==> src/rtl/leg_alu_issue_stage_if.sv <==
// leg_alu_issue_stage_if: issue-stage bus covering the instruction input, register file, writeback and ALU sides
interface leg_alu_issue_stage_if #(parameter int ADDR_W = 3);
  logic              in_valid, in_ready;
  logic [7:0]        in_opcode, in_arg1, in_arg2, in_dest;
  logic [ADDR_W-1:0] rf_raddr1, rf_raddr2;
  logic [7:0]        rf_rdata1, rf_rdata2;
  logic              wb_valid;
  logic [ADDR_W-1:0] wb_addr;
  logic [7:0]        wb_data;
  logic              alu_valid, alu_ready;
  logic [7:0]        alu_opcode, alu_in1, alu_in2, alu_dest;
  modport master (
    output in_valid, in_opcode, in_arg1, in_arg2, in_dest, rf_rdata1, rf_rdata2,
           wb_valid, wb_addr, wb_data, alu_ready,
    input  in_ready, rf_raddr1, rf_raddr2, alu_valid, alu_opcode, alu_in1, alu_in2, alu_dest
  );
  modport slave (
    input  in_valid, in_opcode, in_arg1, in_arg2, in_dest, rf_rdata1, rf_rdata2,
           wb_valid, wb_addr, wb_data, alu_ready,
    output in_ready, rf_raddr1, rf_raddr2, alu_valid, alu_opcode, alu_in1, alu_in2, alu_dest
  );
endinterface

==> src/rtl/leg_alu_issue_stage.sv <==
// leg_alu_issue_stage: resolves operands with writeback forwarding and issues them to the ALU through a snooping 2-entry skid buffer
module leg_alu_issue_stage #(
  parameter int ADDR_W = 3,
  parameter int CNT_W  = 16
) (
  input  logic                 clk,
  input  logic                 rst,
  input  logic                 flush,
  leg_alu_issue_stage_if.slave bus,
  output logic [CNT_W-1:0]     stall_cnt
);
  typedef struct packed {
    logic [7:0]        op, in1, in2, dest;
    logic [ADDR_W-1:0] s1, s2;
    logic              r1, r2;
  } ent_t;
  ent_t main_q, skid_q, main_s, skid_s, new_e;
  logic main_v, skid_v, accept, xfer, to_skid;
  function automatic ent_t snoop(ent_t e, logic wv, logic [ADDR_W-1:0] wa, logic [7:0] wd);
    ent_t r;
    r = e;
    r.in1 = (wv && e.r1 && e.s1 == wa) ? wd : e.in1;
    r.in2 = (wv && e.r2 && e.s2 == wa) ? wd : e.in2;
    return r;
  endfunction
  assign bus.rf_raddr1  = bus.in_arg1[ADDR_W-1:0];
  assign bus.rf_raddr2  = bus.in_arg2[ADDR_W-1:0];
  assign bus.in_ready   = !skid_v && !rst;
  assign bus.alu_valid  = main_v;
  assign bus.alu_opcode = main_q.op;
  assign bus.alu_in1    = main_q.in1;
  assign bus.alu_in2    = main_q.in2;
  assign bus.alu_dest   = main_q.dest;
  assign accept  = bus.in_valid && bus.in_ready;
  assign xfer    = main_v && bus.alu_ready;
  assign to_skid = accept && main_v && !xfer;
  // Resolve the incoming operands (immediate, forwarded writeback, or register file) and snoop held entries
  always_comb begin
    new_e.op   = bus.in_opcode;
    new_e.dest = bus.in_dest;
    new_e.s1   = bus.in_arg1[ADDR_W-1:0];
    new_e.s2   = bus.in_arg2[ADDR_W-1:0];
    new_e.r1   = !bus.in_opcode[7];
    new_e.r2   = !bus.in_opcode[6];
    new_e.in1  = bus.in_opcode[7] ? bus.in_arg1 :
                 (bus.wb_valid && bus.wb_addr == new_e.s1) ? bus.wb_data : bus.rf_rdata1;
    new_e.in2  = bus.in_opcode[6] ? bus.in_arg2 :
                 (bus.wb_valid && bus.wb_addr == new_e.s2) ? bus.wb_data : bus.rf_rdata2;
    main_s     = main_v ? snoop(main_q, bus.wb_valid, bus.wb_addr, bus.wb_data) : main_q;
    skid_s     = skid_v ? snoop(skid_q, bus.wb_valid, bus.wb_addr, bus.wb_data) : skid_q;
  end
  // FIFO-ordered main/skid update; main refills from skid first, then from the input
  always_ff @(posedge clk) begin
    if (rst) begin
      main_q <= '0;
      skid_q <= '0;
      main_v <= 1'b0;
      skid_v <= 1'b0;
    end else if (flush) begin
      main_v <= 1'b0;
      skid_v <= 1'b0;
    end else begin
      main_v <= (!main_v || xfer) ? (skid_v || accept) : 1'b1;
      main_q <= (!main_v || xfer) ? (skid_v ? skid_s : accept ? new_e : main_s) : main_s;
      skid_v <= skid_v ? !xfer : to_skid;
      skid_q <= skid_v ? skid_s : to_skid ? new_e : skid_q;
    end
  end
  // Count cycles where an instruction is offered but refused, saturating at all-ones
  always_ff @(posedge clk) begin
    if (rst) stall_cnt <= '0;
    else if (bus.in_valid && !bus.in_ready && !(&stall_cnt)) stall_cnt <= stall_cnt + 1'b1;
  end
endmodule

==> src/flat_wrapper.sv <==
// flat-port wrapper written by rule: the top's interface ports become plain ports
module leg_alu_issue_stage_flat 
#(
  parameter int ADDR_W = 3,
  parameter int CNT_W  = 16
)
  (clk, rst, flush, stall_cnt, bus_in_valid, bus_in_opcode, bus_in_arg1, bus_in_arg2, bus_in_dest, bus_rf_rdata1, bus_rf_rdata2, bus_wb_valid, bus_wb_addr, bus_wb_data, bus_alu_ready, bus_in_ready, bus_rf_raddr1, bus_rf_raddr2, bus_alu_valid, bus_alu_opcode, bus_alu_in1, bus_alu_in2, bus_alu_dest);
  leg_alu_issue_stage_if #(.ADDR_W(ADDR_W)) bus_i ();
  input  logic clk;
  input  logic rst;
  input  logic flush;
  output logic [CNT_W-1:0] stall_cnt;
  input wire logic [$bits(bus_i.in_valid)-1:0] bus_in_valid;
  input wire logic [$bits(bus_i.in_opcode)-1:0] bus_in_opcode;
  input wire logic [$bits(bus_i.in_arg1)-1:0] bus_in_arg1;
  input wire logic [$bits(bus_i.in_arg2)-1:0] bus_in_arg2;
  input wire logic [$bits(bus_i.in_dest)-1:0] bus_in_dest;
  input wire logic [$bits(bus_i.rf_rdata1)-1:0] bus_rf_rdata1;
  input wire logic [$bits(bus_i.rf_rdata2)-1:0] bus_rf_rdata2;
  input wire logic [$bits(bus_i.wb_valid)-1:0] bus_wb_valid;
  input wire logic [$bits(bus_i.wb_addr)-1:0] bus_wb_addr;
  input wire logic [$bits(bus_i.wb_data)-1:0] bus_wb_data;
  input wire logic [$bits(bus_i.alu_ready)-1:0] bus_alu_ready;
  output wire logic [$bits(bus_i.in_ready)-1:0] bus_in_ready;
  output wire logic [$bits(bus_i.rf_raddr1)-1:0] bus_rf_raddr1;
  output wire logic [$bits(bus_i.rf_raddr2)-1:0] bus_rf_raddr2;
  output wire logic [$bits(bus_i.alu_valid)-1:0] bus_alu_valid;
  output wire logic [$bits(bus_i.alu_opcode)-1:0] bus_alu_opcode;
  output wire logic [$bits(bus_i.alu_in1)-1:0] bus_alu_in1;
  output wire logic [$bits(bus_i.alu_in2)-1:0] bus_alu_in2;
  output wire logic [$bits(bus_i.alu_dest)-1:0] bus_alu_dest;
  assign bus_i.in_valid = bus_in_valid;
  assign bus_i.in_opcode = bus_in_opcode;
  assign bus_i.in_arg1 = bus_in_arg1;
  assign bus_i.in_arg2 = bus_in_arg2;
  assign bus_i.in_dest = bus_in_dest;
  assign bus_i.rf_rdata1 = bus_rf_rdata1;
  assign bus_i.rf_rdata2 = bus_rf_rdata2;
  assign bus_i.wb_valid = bus_wb_valid;
  assign bus_i.wb_addr = bus_wb_addr;
  assign bus_i.wb_data = bus_wb_data;
  assign bus_i.alu_ready = bus_alu_ready;
  assign bus_in_ready = bus_i.in_ready;
  assign bus_rf_raddr1 = bus_i.rf_raddr1;
  assign bus_rf_raddr2 = bus_i.rf_raddr2;
  assign bus_alu_valid = bus_i.alu_valid;
  assign bus_alu_opcode = bus_i.alu_opcode;
  assign bus_alu_in1 = bus_i.alu_in1;
  assign bus_alu_in2 = bus_i.alu_in2;
  assign bus_alu_dest = bus_i.alu_dest;
  leg_alu_issue_stage #(.ADDR_W(ADDR_W), .CNT_W(CNT_W)) u_core (.clk(clk), .rst(rst), .flush(flush), .bus(bus_i), .stall_cnt(stall_cnt));
endmodule
==> config.mk <==
export PLATFORM = ihp-sg13g2
export DESIGN_NAME = leg_alu_issue_stage_flat
export DESIGN_NICKNAME = d
export VERILOG_FILES = /design/src/rtl/leg_alu_issue_stage_if.sv /design/src/rtl/leg_alu_issue_stage.sv /design/src/flat_wrapper.sv
export SDC_FILE = /design/constraint.sdc
export NUM_CORES = 1
export LEC_CHECK = 0
export ABC_CLOCK_PERIOD_IN_PS = 2050
export BUFFER_PORTS_ARGS = -buffer_cell sg13g2_buf_2
export CAP_MARGIN = 20
export CORE_AREA = 20 20 211 214
export DETAILED_ROUTE_END_ITERATION = 16
export DIE_AREA = 0 0 231 234
export RECOVER_POWER = 50
export SYNTH_ARGS = -nofsm -noshare
export SYNTH_HDL_FRONTEND = slang
export SYNTH_SLANG_ARGS = --single-unit
==> constraint.sdc <==
create_clock -name clk -period 2.05 [get_ports clk]
set_clock_uncertainty 0.15 [all_clocks]
set_input_delay 0.3075 -clock clk [delete_from_list [all_inputs] [get_ports clk]]
set_output_delay 0.3075 -clock clk [all_outputs]
set_load 0.02 [all_outputs]
# Yosys cells after proc, flatten, opt, wreduce, memory -nomap -nowiden
# Cells that the tools add are included.
# classes
muxes	16
reduce_logical	32
n_addsub	1
n_eq_ne	6
bitwise_logic	2
# ops
op	n
40-bit 2-to-1 mux	5
8-bit 2-to-1 mux	8
32-bit 2-to-1 mux	1
3-bit equality test	6
1-bit logical AND	17
16-bit by 1-bit adder with 16-bit output (second input constant)	1
16-bit AND reduction	1
1-bit logical NOT	8
3-bit AND reduction	1
1-bit logical OR	2
1-bit 2-to-1 mux	2
1-bit inverter	2
2-bit AND reduction	1
2-bit nonzero test	1
2-bit OR reduction	1
# totals
elab_cells	76
ff_bits	98
out_inout_bits	56

# Depth between registers and ports, before layout
# depth
depth_word	7
mapped_depth	9
ltp_nobuf	5

# Worst setup path before layout
# OpenSTA, ideal clock, no wires.
# synth_path
path_kind	input to register
startpoint	in bus_wb_addr[2]
endpoint	reg u_core.main_q, in the netlist u_core.bus.alu_in1[6]
arrival_time_ns	1.197
setup_time_ns	0.138
cell_stages	7
required_ns	1.762
slack_ns	0.565
path_cell_list	buf_4 -> xor2_1 -> nor4_1 -> buf_2 -> mux2_1 -> a221oi_1 -> a221oi_1
# synth_between
elab_chain_len	7
word_cells_on_any_way	14
# synth_lines
element	line_no	rtl
start: declaration	flat_wrapper.sv:21	input wire logic [$bits(bus_i.wb_addr)-1:0] bus_wb_addr;
3-bit equality test, on equally long branches	leg_alu_issue_stage.sv:22, leg_alu_issue_stage.sv:46	
1-bit logical AND, on equally long branches	leg_alu_issue_stage.sv:22, leg_alu_issue_stage.sv:46	
8-bit 2-to-1 mux, on equally long branches	leg_alu_issue_stage.sv:22, leg_alu_issue_stage.sv:46	
32-bit 2-to-1 mux or 8-bit 2-to-1 mux (tied branches)	leg_alu_issue_stage.sv:49, leg_alu_issue_stage.sv:45	
40-bit 2-to-1 mux (2 in series)	leg_alu_issue_stage.sv:64	main_q <= (!main_v || xfer) ? (skid_v ? skid_s : accept ? new_e : main_s) : main_s;
40-bit 2-to-1 mux *	leg_alu_issue_stage.sv:64	
end signal: assignment	leg_alu_issue_stage.sv:64	
end: declaration	leg_alu_issue_stage.sv:17	ent_t main_q, skid_q, main_s, skid_s, new_e;
# Mark *: on every way between the ends. The rest lies on a longest branch, timed or not.
# A chain may end at the register's enable or synchronous reset.

# Worst setup path after layout
# layout_path
startpoint	reg u_core.skid_v
endpoint	reg u_core.main_q, in the netlist u_core.bus.alu_in1[6]
# layout_between
elab_chain_len	6
# layout_lines
element	line_no	rtl
start: declaration	leg_alu_issue_stage.sv:18	logic main_v, skid_v, accept, xfer, to_skid;
start signal: assignment	leg_alu_issue_stage.sv:65	skid_v <= skid_v ? !xfer : to_skid;
1-bit logical NOT	leg_alu_issue_stage.sv:28	assign bus.in_ready = !skid_v && !rst;
1-bit logical AND	leg_alu_issue_stage.sv:28	
1-bit logical AND	leg_alu_issue_stage.sv:34	assign accept = bus.in_valid && bus.in_ready;
40-bit 2-to-1 mux	leg_alu_issue_stage.sv:64	
40-bit 2-to-1 mux * (2 in series)	leg_alu_issue_stage.sv:64	
# Marked as above.

==> results.toml <==
[run_status]
outcome = "finished with violations"
violations = "fanout limit"

[min_path]
hold_path_depth = 3
min_from = "bus_in_opcode[4]"
hold_class = "input port to register"
whs_endpoint = "u_core.skid_q[36]$_SDFFE_PP0P_"

[routing]
antenna_left = 0
drt_first_pass_iters = 4
detail_route.iter0.violations = 237
vias = 5246
routed_wl_um = 25400
wl_metal2_um = 13100
viasPerCell = 5.84
dr_wl_metal3_um = 11800
wl_metal4_um = 532
route.detailed.drc = 0
wl_per_cell_um = 28.3

[floorplan]
fp.dieW_um = 231
pin_count = 121
die_h_um = 234
start_util_pct = 29.9
core-area_um2 = 36000
num_rows = 50
die_area_um2 = 54100
num_tap_cells = 0

[clock_tree]
numCtsBuffers = 17
path_clk_slew_ns = 0.03
cts_tree = "done"
clock-root-buffer = "buf_8"
clk_latency_ns = 0.30
cts_setup_buffers = 0
cts_sinks = 98
cts_hold_buf = 0
clk_path_buf_depth = 2
cts_resized = 0
htree_levels = 4

[power_and_ir_drop]
total_power_mw = 4.85
power_leakage_nw = 1490
ir_drop_mv = 3.13
cellPowerDensity_nw_per_um2 = 374

[grt]
grt_pass1_wl_um = 39000
first_global_vias = 5519
antenna_found_initial = 0
overflow = 0
grtUsageTotal_pct = 6.30
grt_max_degree = 17

[worst_setup_path]
reg2reg_slack_ns = 0.33
critPathMaxFanout = 8
r2r-start = "u_core.skid_v$_SDFF_PP0_"
reg2reg_to = "u_core.bus.alu_in1[6]$_SDFFE_PP0N_"
end_kind = "register"
cp-start-kind = "register"
arrival_ns = 1.73
rr_worst_depth = 6
path_class = "register to register"
required_ns = 2.05

[synthesis]
synth-seq-area-share_pct = 44.5
ys_ff_latch = 98
syn_area_per_cell_um2 = 15.9
synth_warnings = 1
netlist_instances = 680
netlist_area_um2 = 10800
synth_cell_type_count = 33

[sta]
max_slew_margin_pct = 79.8
slew_viol_final = 0
min_period_over_period_pct = 84.1
max_slew.worst_pin.slew_ns = 0.507
fanout_violations = 1
setup_viol_count_final = 0
finalCriticalPeriod_ns = 1.72
hold_viol_final = 0
rsz0062_at_grt = "false"
max_freq_mhz = 580
setup_tns_ns = 0

[cells_and_area]
design_area_um2 = 13000
multi_input_area_um2 = 5030
diodes = 0
fin_util_pct = 36.0
n_fill_cell = 2364
final_nets = 952
layout_common_cells = "buf_1 (121), dfrbpq_1 (98), tiehi (98)"
regArea_um2 = 4800
drive_gt1_share_pct = 10.1
mostFrequentLayoutCell = "buf_1"
syn2layout_area_growth_pct = 20.3

[run]
max_cap_violations = 0

[place]
dp_hpwl_um = 19900
port_buffers = 120
place_congestion = 0.526
dpl-instance-area_um2 = 12300
==> report_power, final <==
group	switching, mW	internal (mW)	total [mW]
Combinational	0.220	0.148	0.368
Sequential	0.0237	2.65	2.68
Clock	0.614	1.19	1.80
Total	0.857	3.99	4.85
==> logic make-up (layout without fill, tap and decap cells) <==
group | count (synthesis) | count (layout) | synth area share [%]
DFF | 98 | 98 | 44.5
and+or+nand+nor | 244 | 244 | 20.1
AOI/OAI and AO/OA | 144 | 144 | 15.1
buffers and inverters | 118 | 240 | 8.48
xor gates and xnor gates | 26 | 26 | 3.50
other | 1 | 98 | 0.0673
muxes | 49 | 49 | 8.24
==> worst max-delay path by stage <==
stage                                        start                                   to  slack (ns)  depth (start not counted)
after detailed placement                       rst   u_core.bus.alu_in1[6]$_SDFFE_PP0N_        0.25                          7
after global routing      u_core.skid_v$_SDFF_PP0_   u_core.bus.alu_in1[6]$_SDFFE_PP0N_        0.12                          6
after global placement                         rst   u_core.bus.alu_in1[5]$_SDFFE_PP0N_        0.27                          7
after floorplan                     bus_wb_addr[2]   u_core.bus.alu_in1[6]$_SDFFE_PP0N_        0.57                          7
final                     u_core.skid_v$_SDFF_PP0_   u_core.bus.alu_in1[6]$_SDFFE_PP0N_        0.33                          6
after CTS                 u_core.skid_v$_SDFF_PP0_  u_core.bus.alu_dest[2]$_SDFFE_PP0P_        0.35                          6
==> synth_stat cells <==
master | instances | area [um2]
dfrbpq_1 | 98 | 4800
buf_1 | 74 | 537
a221oi_1 | 54 | 784
a21oi_1 | 50 | 454
mux2_1 | 49 | 889
nand2_1 | 47 | 341
nor2_1 | 37 | 269
or2_1 | 32 | 290
nor3_1 | 27 | 245
nand3_1 | 25 | 227
o21ai_1 | 24 | 218
inv_1 | 19 | 103
nand2b_1 | 19 | 172
nor2b_1 | 19 | 172
xor2_1 | 19 | 276
buf_2 | 18 | 163
a22oi_1 | 16 | 174
and2_1 | 8 | 72.6
xnor2_1 | 7 | 102
buf_4 | 6 | 87.1
nand4_1 | 6 | 65.3
nor2_2 | 5 | 54.4
nor4_1 | 5 | 54.4
and4_1 | 4 | 58.1
and3_1 | 2 | 25.4
nor3_2 | 2 | 32.7
or3_1 | 2 | 25.4
and4_2 | 1 | 16.3
buf_8 | 1 | 23.6
nand3b_1 | 1 | 12.7
nor2b_2 | 1 | 12.7
nor4_2 | 1 | 21.8
tiehi | 1 | 7.26
==> registers in the layout, indices dropped and copies added (netlist names) <==
name and flops:
u_core.main_q 8, u_core.bus.alu_in1 8, u_core.skid_q 40, u_core.bus.alu_valid 1, u_core.skid_v 1, u_core.stall_cnt 16
u_core.bus.alu_opcode 8, u_core.bus.alu_in2 8, u_core.bus.alu_dest 8
==> per-stage QoR <==
stage | setup WS [ns] | hold slack (ns) | instances
floorplan | 0.565 | 0.128 | 777
global placement | 0.270 | 0.137 | 868
detailed placement | 0.247 | 0.142 | 868
CTS | 0.347 | 0.0109 | 899
global route | 0.116 | 0.0212 | 899
finish | 0.327 | 0.0421 | 899
==> metal layers <==
layer	GRT usage [%]	up-vias	part of all wire [%]
Metal5	0	-	0
Metal1	-	2771	-
Metal3	10.5	90	46
Metal4	0.0651	0	2.1
Metal2	15.2	2385	51
==> worst max-delay path: stages (launching register included) <==
cell and delay, ns:
dfrbpq_1 0.26, nor2_1 0.23, and2_1 0.24, and2_1 0.23, buf_1 0.21, nand3_1 0.11, a221oi_1 0.14
==> layout make-up <==
cell class	count	share of cell area (%)
Sequential cell	98	37.0
Clock buffer	17	5.77
Inverter	19	0.797
Clock inverter	14	0.587
Timing Repair Buffer	190	11.6
Tie cell	98	5.48
Multi-Input combinational cell	463	38.8
Power figures use the tool's default switching activity.
